$ cat src/rtl/infmnl_pkg.sv
// Shared state encoding, counter width and helpers for the infmnl trigger-out generator.
package infmnl_pkg;

    typedef enum logic [1:0] {
        StIdle   = 2'd0,
        StDelay  = 2'd1,
        StActive = 2'd2
    } trig_state_e;

    localparam int unsigned TrigCntW = 16;

    function automatic int unsigned max_w(input int unsigned a, input int unsigned b);
        return (a > b) ? a : b;
    endfunction

endpackage

$ cat src/rtl/infmnl_trig_downcnt.sv
// Loadable down-counter with zero flag, shared by the delay and pulse-width phases.
module infmnl_trig_downcnt #(
    parameter int unsigned CntW = 16
) (
    input  logic            clk_i,
    input  logic            rst_ni,
    input  logic            load_i,
    input  logic [CntW-1:0] load_val_i,
    input  logic            dec_i,
    output logic            zero_o
);

    logic [CntW-1:0] cnt_d, cnt_q;

    always_comb begin
        cnt_d = cnt_q;
        if (load_i) begin
            cnt_d = load_val_i;
        end else if (dec_i && (cnt_q != '0)) begin
            cnt_d = cnt_q - CntW'(1);
        end
    end

    always_ff @(posedge clk_i or negedge rst_ni) begin
        if (!rst_ni) begin
            cnt_q <= '0;
        end else begin
            cnt_q <= cnt_d;
        end
    end

    assign zero_o = (cnt_q == '0);

endmodule

$ cat src/rtl/infmnl_trigout_gen.sv
// Delayed, fixed-width trigger pulse generator driven by playback sync or software trigger.
// Define INFMNL_TRIGOUT_RETRIG_EN to restart the sequence on events arriving while busy.
module infmnl_trigout_gen
    import infmnl_pkg::*;
#(
    parameter int unsigned DLY_W = 16,
    parameter int unsigned WID_W = 16
) (
    input  logic                Clock,
    input  logic                nReset,
    input  logic                Enable,
    input  logic                SyncIn,
    input  logic                SwTrig,
    input  logic [DLY_W-1:0]    DelayCnt,
    input  logic [WID_W-1:0]    WidthCnt,
    input  logic                Polarity,
    output logic                Dout,
    output logic                Busy,
    output logic                Missed,
    output logic [TrigCntW-1:0] TrigCount
);

    localparam int unsigned CntW = max_w(DLY_W, WID_W);

    trig_state_e         state_d, state_q;
    logic [WID_W-1:0]    wid_d, wid_q;
    logic [TrigCntW-1:0] trig_cnt_d, trig_cnt_q;
    logic                pol_d, pol_q;
    logic                dout_d, dout_q;
    logic                missed_d, missed_q;
    logic                armed_q;
    logic                ev, accept, reject, enter_active;
    logic                cnt_ld, cnt_dec, cnt_zero;
    logic [CntW-1:0]     cnt_ld_val;

    // Counter holds cycles remaining minus one, so zero marks the final cycle of a phase.
    function automatic logic [CntW-1:0] width_m1(input logic [WID_W-1:0] w);
        return (w == '0) ? '0 : CntW'(w - WID_W'(1));
    endfunction

    // armed_q blocks events on the first edge after reset release.
    assign ev = armed_q & Enable & (SyncIn | SwTrig);

    always_ff @(posedge Clock or negedge nReset) begin
        if (!nReset) begin
            state_q <= StIdle;
        end else begin
            state_q <= state_d;
        end
    end

    always_comb begin
        state_d      = state_q;
        accept       = 1'b0;
        reject       = 1'b0;
        enter_active = 1'b0;
        cnt_ld       = 1'b0;
        cnt_ld_val   = '0;
        cnt_dec      = 1'b0;
        unique case (state_q)
            StIdle: accept = ev;
            StDelay: begin
                if (!Enable) begin
                    state_d = StIdle;
                end else if (cnt_zero) begin
                    state_d      = StActive;
                    enter_active = 1'b1;
                    cnt_ld       = 1'b1;
                    cnt_ld_val   = width_m1(wid_q);
                end else begin
                    cnt_dec = 1'b1;
                end
            end
            StActive: begin
                if (!Enable) begin
                    state_d = StIdle;
                end else if (cnt_zero) begin
                    state_d = StIdle;
                    accept  = ev;
                end else begin
                    cnt_dec = 1'b1;
                end
            end
            default: state_d = StIdle;
        endcase
        if (ev && (state_q != StIdle) && !accept) begin
`ifdef INFMNL_TRIGOUT_RETRIG_EN
            accept = 1'b1;
`else
            reject = 1'b1;
`endif
        end
        if (accept) begin
            cnt_ld  = 1'b1;
            cnt_dec = 1'b0;
            if (DelayCnt == '0) begin
                state_d      = StActive;
                enter_active = 1'b1;
                cnt_ld_val   = width_m1(WidthCnt);
            end else begin
                state_d      = StDelay;
                enter_active = 1'b0;
                cnt_ld_val   = CntW'(DelayCnt - DLY_W'(1));
            end
        end
    end

    // Idle output follows the live Polarity input; a running sequence uses the latched value.
    always_comb begin
        wid_d      = accept ? WidthCnt : wid_q;
        pol_d      = (accept || (state_d == StIdle)) ? Polarity : pol_q;
        dout_d     = pol_d ^ (state_d == StActive);
        missed_d   = reject;
        trig_cnt_d = enter_active ? trig_cnt_q + TrigCntW'(1) : trig_cnt_q;
    end

    always_ff @(posedge Clock or negedge nReset) begin
        if (!nReset) begin
            wid_q      <= '0;
            pol_q      <= 1'b0;
            dout_q     <= 1'b0;
            missed_q   <= 1'b0;
            trig_cnt_q <= '0;
            armed_q    <= 1'b0;
        end else begin
            wid_q      <= wid_d;
            pol_q      <= pol_d;
            dout_q     <= dout_d;
            missed_q   <= missed_d;
            trig_cnt_q <= trig_cnt_d;
            armed_q    <= 1'b1;
        end
    end

    infmnl_trig_downcnt #(
        .CntW(CntW)
    ) u_downcnt (
        .clk_i     (Clock),
        .rst_ni    (nReset),
        .load_i    (cnt_ld),
        .load_val_i(cnt_ld_val),
        .dec_i     (cnt_dec),
        .zero_o    (cnt_zero)
    );

    assign Dout      = dout_q;
    assign Busy      = (state_q != StIdle);
    assign Missed    = missed_q;
    assign TrigCount = trig_cnt_q;

endmodule

$ cat config.mk
export PLATFORM = ihp-sg13g2
export DESIGN_NAME = infmnl_trigout_gen
export DESIGN_NICKNAME = d
export VERILOG_FILES = /design/src/rtl/infmnl_pkg.sv /design/src/rtl/infmnl_trig_downcnt.sv /design/src/rtl/infmnl_trigout_gen.sv
export SDC_FILE = /design/constraint.sdc
export NUM_CORES = 1
export LEC_CHECK = 0
export BUFFER_PORTS_ARGS = -buffer_cell sg13g2_buf_2
export CORE_ASPECT_RATIO = 0.6
export CORE_MARGIN = 24
export CORE_UTILIZATION = 40
export CTS_CLUSTER_DIAMETER = 200
export CTS_CLUSTER_SIZE = 6
export DETAILED_ROUTE_END_ITERATION = 16
export GPL_ROUTABILITY_DRIVEN = 0
export GPL_TIMING_DRIVEN = 0
export HOLD_SLACK_MARGIN = 0.03
export PLACE_DENSITY_LB_ADDON = 0.12
export REMOVE_ABC_BUFFERS = 1
export SLEW_MARGIN = 20
export SYNTH_ARGS = -nofsm -noshare
export SYNTH_HDL_FRONTEND = slang
export SYNTH_SLANG_ARGS = --single-unit
export TNS_END_PERCENT = 1
$ cat constraint.sdc
create_clock -name Clock -period 1.3 [get_ports Clock]
set_input_delay 0.195 -clock Clock [delete_from_list [all_inputs] [get_ports Clock]]
set_output_delay 0.195 -clock Clock [all_outputs]
set_load 0.005 [all_outputs]
==> results of run 1 <==
==> path summary, 6_finish.rpt <==
| check | depth (start not counted) | start | to | slack [ps] |
|---|---|---|---|---|
| max reg2reg | 12 | u_downcnt.cnt_q[14] | TrigCount[2] | -270 |
| min reg2reg | 1 | TrigCount[15] | TrigCount[15] | 280 |
| min in group asynchronous | 2 | nReset | TrigCount[15] | 360 |
| min | 3 | WidthCnt[15] | wid_q[15] | 190 |
| max in group asynchronous | 4 | nReset | Dout | 380 |
| max | 10 | DelayCnt[8] | TrigCount[2] | -300 |
==> power by group through the flow <==
stage	sequential (mW)	clock (mW)	combinational [mW]
after global routing	2.85	1.04	0.944
after detailed placement	2.83	0	0.696
after global placement	2.82	0	0.669
final	2.82	0.952	0.854
after floorplan	2.77	0	0.474
after CTS	2.81	0.972	0.820
==> cell usage in the layout (no fill, tap or decap), drive strengths merged, types with 16 or more instances in the layout <==
cell type	count
nor4	17
o21ai	54
nand2	30
buf	140
dfrbpq	54
a22oi	17
nor3	28
nor2	19
xnor2	25
inv	23
a21oi	25
xor2	17
nand3	17
mux2	16
==> worst max-delay path, delay by kind of cell <==
family	cells	cell delay (ps)
AOI/OAI and AO/OA	1	120
buffers and inverters	4	490
xor gates and xnor gates	1	100
and+or+nand+nor	4	740
==> per-layer routing <==
layer | routed length, µm | share of wire [%]
Metal5 | 111 | 0.63
Metal4 | 529 | 3.0
Metal3 | 8910 | 50
Metal2 | 8100 | 46
==> through the flow <==
step / area (µm²) / std cells
after floorplan: 6570 / 422
after global placement: 7080 / 478
after detailed placement: 7280 / 506
after CTS: 8160 / 556
after global routing: 8320 / 564
final: 8320 / 564
==> flip-flops by register name, indices dropped and copies added (netlist names) <==
register         cells
Missed               1
u_downcnt.cnt_q     16
TrigCount           16
armed_q              1
pol_q                1
state_q              2
Dout                 1
wid_q               16
==> area by class of cell <==
class	instances	area [µm²]	area share (%)
tie cells	1	7.26	0.0872
flip-flops and latches	54	2660	32.0
multi-input cells	346	3930	47.2
clock inverters	2	10.9	0.131
clock buffers	9	212	2.55
inverters	21	114	1.37
repair buffers	131	1380	16.6
==> cells by family (layout without fill, tap and decap cells) <==
family / after synthesis / in the layout / synth area share (%)
AOI/OAI and AO/OA: 115 / 115 / 17.2
xor gates and xnor gates: 42 / 42 / 8.88
buffers and inverters: 55 / 163 / 6.02
DFF: 54 / 54 / 38.5
muxes: 16 / 16 / 4.23
other: 1 / 1 / 0.106
and+or+nand+nor: 173 / 173 / 25.1
==> repair_timing <==
item,in CTS,in global routing
gates resized for setup,62,17
setup endpoints to repair,51,50
setup buffers,42,8
pin swaps,36,11
hold buffers,0,0
==> metrics.yaml, run 1 <==
status:
  status: "finished, violations left"
  violations: "negative setup slack"
grt:
  grt-busiest-layer: "Metal2"
  grt_pass1_wl_um: 27000
  grt_remaining_overflow: 0
  grtUsagemetal3_pct: 13.1
  grt_util_all_layers_pct: 7.33
  grt_pass1_vias: 3807
  use_metal4_pct: 0.112
  grt_antenna_before_repair: 0
  grt_use_metal2_pct: 16.3
  grt_max_degree: 9
finish:
  nets: 602
  fillers: 982
  finalCoreUtilization_pct: 50.1
  insertedDiodeCount: 0
  syn_to_final_growth_pct: 21.1
  layout-drive-gt1-share_pct: 24.5
die:
  dieArea_um2: 32500
  io-pin-count: 57
  n_tap_cell: 0
  die_y_um: 150
  core_um2: 16600
  fp.dieW_um: 217
  start_util_pct: 41.4
  rows: 26
power:
  switching_share_pct: 23.2
  pwr-share-clk_pct: 20.6
  seq_power_share_pct: 61.0
  intPower_mw: 3.55
  p_leak_nw: 564
  powerDensity_nw_per_um2: 556
  total_power_mw: 4.63
  switchingPower_mw: 1.08
  comb_power_share_pct: 18.5
  vdd_drop_max_mv: 19.8
drt:
  final_antenna_net_count: 0
  num_vias: 3740
  vias_per_cell: 6.63
  first_pass_iters: 4
  drc_errors: 0
  finalWirelength_um: 17600
  drtIter0Drc: 223
  wl_per_cell_um: 31.3
setup_path:
  startpoint_type: "input pin"
  path_cells: "buf_2, nor3_2, and3_1, nand2_1, buf_2, o21ai_1, buf_2, buf_1, nand3_1, xnor2_1"
  crit_path_max_incr_delay_ps: 240
  worst_ep_arrival_time_ps: 1660
  cp_common_cell: "buf_2"
  critPathMaxFanout: 8
  cp_slowest_cell: "and3_1"
  crit_type: "in2reg"
  cp_data_required_time_ps: 1370
  worst_setup_path_end_kind: "flip-flop"
placement:
  dp_hpwl_um: 13600
  io_buffers: 56
  place_ws_ps: -804
clock_tree:
  h-tree-depth: 3
  clockBufferDepth: 2
  path_clk_slew_ps: 30
  clk_latency_ps: 180
  cts-root-buf: "buf_8"
  cts_buffers: 9
  clock-sinks: 54
  cts_tree: "built"
sta:
  timing.final.ws_setup_ps: -296
  drv_fanout: 0
  tns_ps: -7330
  rsz0062_at_grt: "true"
  slew_violations: 0
  period_minus_slack_ps: 1600
  tightest_slew_ps: 382
  post-route-period-util_pct: 123
  skew_ps: 6.30
  fmax_mhz: 626
  slew_headroom_pct: 84.8
  whs_ps: 194
  final-hold-violation-count: 0
  setup_viol_count_final: 42
yosys:
  seq_area_frac_synth_pct: 38.5
  ys_seq_elements: 54
  syn-instance-count: 456
  yosys_warnings: 1
  ys.flop_type: "dfrbpq_1"
  postSynthAreaPerCell_um2: 15.1
  netlist.area_leader.share_pct: 38.5
  synth_cell_types: 35
  netlist_area_um2: 6870
  synth_top_cell_by_area: "dfrbpq_1"
  post_synth_main_area_contributors: "dfrbpq_1 39%, o21ai_1 7.1%, xnor2_1 5.3%, mux2_1 4.2%, xor2_1 3.6%"
  ys_top_cells_by_count: "54 x dfrbpq_1, 54 x o21ai_1, 29 x nand2_1, 25 x nor3_1, 25 x xnor2_1"
min_path:
  hp-class: "in2reg"
flow_run:
  maxCapViolCount: 0
(Power assumes the default switching activity.)
==> inputs of run 2 (changes only) <==
--- a/config.mk
+++ b/config.mk
@@ -21,4 +21,5 @@
 export SYNTH_ARGS = -nofsm -noshare
 export SYNTH_HDL_FRONTEND = slang
+export SYNTH_HIERARCHICAL = 1
 export SYNTH_SLANG_ARGS = --single-unit
 export TNS_END_PERCENT = 1
==> constraint.sdc (replaced) <==
create_clock -name Clock -period 1.3 [get_ports Clock]
set_input_delay 0.195 -clock Clock [delete_from_list [all_inputs] [get_ports Clock]]
set_output_delay 0.195 -clock Clock [all_outputs]
set_load 0.01 [all_outputs]
==> run 2 against run 1 <==
Compared with the run above:
- the run still ends with negative setup slack unresolved
- synthesized cell count down 12%
- routed wire length down 21%
- area after synthesis down 7.4%
- clock-buffer cell count unchanged
- non-clock buffer count down 29
- sequential power down 2%
- design area down 8.0%
- global-route usage down 1.1 points
- clock power down 2%
- first-iteration DRC count down 13%
- power down 3.2%
==> metrics.yaml, run 2 <==
yosys:
  ys_top_cells_by_count: "54 x dfrbpq_1, 35 x nand2_1, 34 x o21ai_1, 25 x xnor2_1"
  ys.flop_type: "dfrbpq_1"
  muxShareOfSynthArea_pct: 6.62
  seq_area_frac_synth_pct: 41.6
  synth_compound_area_share_pct: 11.5
  yosys.area_share.simple_pct: 27.8
  netlist_area_um2: 6360
  synth_top_cell_by_area: "dfrbpq_1"
  syn-instance-count: 400
  ys_seq_elements: 54
  yosys_warnings: 4
  synthXorXnorAreaFrac_pct: 9.58
  netlist.area_leader.share_pct: 41.6
  synth_most_common_cell: "dfrbpq_1"
  post_synth_main_area_contributors: "dfrbpq_1 42%, mux2_1 6.0%, xnor2_1 5.7%, o21ai_1 4.8%, nand2_1 4.0%"
  synth_cell_types: 33
  synth_comb_area_leader: "simple AND/OR/NAND/NOR gates"
  postSynthAreaPerCell_um2: 15.9
sta:
  final-hold-violation-count: 0
  fmax_mhz: 520
  skew_ps: 7.94
  period_minus_slack_ps: 1920
  slew_headroom_pct: 86.1
  slew_violations: 0
  rsz0062_at_grt: "true"
  post-route-period-util_pct: 148
  timing.final.ws_setup_ps: -625
  setup_viol_count_final: 52
  tns_ps: -21390
  whs_ps: 225
  drv_fanout: 0
  tightest_slew_ps: 349
clock_tree:
  cts-root-buf: "buf_8"
  clockBufferDepth: 2
  path_clk_slew_ps: 40
  clock-sinks: 54
  clk_latency_ps: 190
  hold_buffers: 0
  h-tree-depth: 3
  cts_tree: "built"
  cts_buffers: 9
grt:
  grt_remaining_overflow: 0
  grt-busiest-layer: "Metal2"
  grt_antenna_before_repair: 0
  grt_util_all_layers_pct: 6.28
  grtUsagemetal3_pct: 11.1
  grt_pass1_vias: 3396
  grt_max_degree: 9
  grt_pass1_wl_um: 22200
  grt_use_metal2_pct: 14.3
  use_metal4_pct: 0
min_path:
  hp-start: "WidthCnt[0]"
  hold_end: "wid_q[0]"
  hp-class: "in2reg"
  min_delay_path_depth: 3
power:
  intPower_mw: 3.50
  seq_power_share_pct: 61.5
  p_leak_nw: 522
  vdd_drop_max_mv: 7.59
  switching_share_pct: 21.8
  switchingPower_mw: 0.974
  powerDensity_nw_per_um2: 585
  pwr-share-clk_pct: 20.9
  comb_power_share_pct: 17.6
die:
  start_util_pct: 41.4
  rows: 25
  n_tap_cell: 0
  die_y_um: 146
  dieArea_um2: 30700
  io-pin-count: 57
  fp.dieW_um: 211
  core_um2: 15400
drt:
  num_vias: 3157
  vias_per_cell: 6.30
  final_antenna_net_count: 0
  finalWirelength_um: 14000
  drtIter0Drc: 195
  wl_per_cell_um: 28.0
  first_pass_iters: 4
  drc_errors: 0
placement:
  io_buffers: 56
  dp_hpwl_um: 11000
setup_path:
  r2r_slack_ps: -620
  r2r-start: "u_downcnt/cnt_q[10]"
  worst_setup_path_end_kind: "flip-flop"
  startpoint_type: "flip-flop"
  reg2reg_depth: 15
  cp_top_family: "simple AND/OR/NAND/NOR gates"
  crit_buf_inv: 4
  path_cells: "nor4_2, nand4_1, nor2_2, nor2b_2, nor4_2, buf_2, buf_8, nand3_1, buf_4, buf_2, or2_2, a21oi_2, or3_1, a22oi_1, nand2_1"
  critPathMaxFanout: 6
  cp_data_required_time_ps: 1360
  reg2reg_to: "u_downcnt/cnt_q[9]"
  crit_path_max_incr_delay_ps: 200
  cp_slowest_cell: "nor4_2"
  crit_type: "reg2reg"
  worst_ep_arrival_time_ps: 1990
finish:
  finalCoreUtilization_pct: 49.8
  layout_commonest_cell: "buf_2"
  layout_common_cells: "62 x buf_2, 50 x dfrbpq_1, 34 x o21ai_1"
  nets: 539
  insertedDiodeCount: 0
  layout-drive-gt1-share_pct: 24.6
  syn_to_final_growth_pct: 20.3
status:
  violations: "negative setup slack"
  status: "finished, violations left"
flow_run:
  maxCapViolCount: 0
-- run 2: cell types whose count changed in the layout (fill, tap and decap cells not counted), moves of 7 or more --
| cell | delta |
|---|---|
| a21oi_1 | -12 |
| a221oi_1 | -14 |
| buf_2 | -7 |
| buf_1 | -14 |
| or4_1 | -7 |
| nor3_1 | -7 |
| o21ai_1 | -20 |
| inv_1 | -9 |
| buf_4 | -7 |
| nor2b_1 | +10 |
-- run 2: logic make-up (layout without fill, tap and decap cells) --
logic type,count (synthesis),count (layout)
and+or+nand+nor,181,181
other,1,1
buffers and inverters,25,126
xor gates and xnor gates,42,42
AOI/OAI and AO/OA,74,74
muxes,23,23
DFF,54,54
-- run 2: worst register-to-register path: stages (launching register included) --
cell	delay [ps]
dfrbpq_2	190
nor4_2	200
nand4_1	190
nor2_2	140
nor2b_2	60
nor4_2	90
buf_2	120
buf_8	80
nand3_1	80
buf_4	100
buf_2	80
or2_2	170
a21oi_2	70
or3_1	130
a22oi_1	80
nand2_1	40
-- run 2: layout make-up --
type	count	area (µm²)
Sequential cell	54	2650
Tie cell	1	7.26
Clock buffer	9	212
Clock inverter	2	10.9
Timing Repair Buffer	102	1050
Fill cell	916	7720
Inverter	13	83.5
Multi-Input combinational cell	320	3640
-- run 2: per-layer routing --
layer   share of wire, %  routed length (µm)
Metal5                 0                   0
Metal4               2.0                 274
Metal3                49                6850
Metal2                49                6910
-- run 2: repair_timing --
| action | in CTS | in global routing |
|---|---|---|
| setup endpoints to repair | 53 | 52 |
| gates resized for setup | 54 | 9 |
| setup buffers | 16 | 5 |
| pin swaps | 28 | 10 |
-- run 2: worst max path at each step --
| stage | slack (ps) | endpoint | depth (start not counted) | start |
|---|---|---|---|---|
| after floorplan | -1460 | u_downcnt/cnt_q[0] | 11 | u_downcnt/cnt_q[7] |
| after global placement | -2490 | u_downcnt/cnt_q[10] | 11 | u_downcnt/cnt_q[7] |
| final | -620 | u_downcnt/cnt_q[9] | 15 | u_downcnt/cnt_q[10] |
| after global routing | -770 | u_downcnt/cnt_q[2] | 14 | u_downcnt/cnt_q[10] |
| after detailed placement | -1790 | u_downcnt/cnt_q[8] | 16 | u_downcnt/cnt_q[7] |
| after CTS | -610 | u_downcnt/cnt_q[2] | 14 | u_downcnt/cnt_q[10] |
-- run 2: per-stage QoR --
stage | cell area [µm²] | worst slack (ps) | instances | power (mW)
global route | 7650 | -774 | 501 | 4.68
CTS | 7580 | -608 | 496 | 4.47
global placement | 6760 | -2490 | 444 | 3.43
finish | 7650 | -625 | 501 | 4.48
floorplan | 6250 | -1460 | 388 | 3.22
detailed placement | 6940 | -1790 | 469 | 3.46
-- run 2: power by group through the flow --
stage	sequential [mW]	clock (mW)	combinational (mW)
floorplan	2.74	0	0.478
global placement	2.78	0	0.651
detailed placement	2.78	0	0.679
CTS	2.76	0.949	0.760
global route	2.78	1.02	0.871
finish	2.75	0.934	0.789
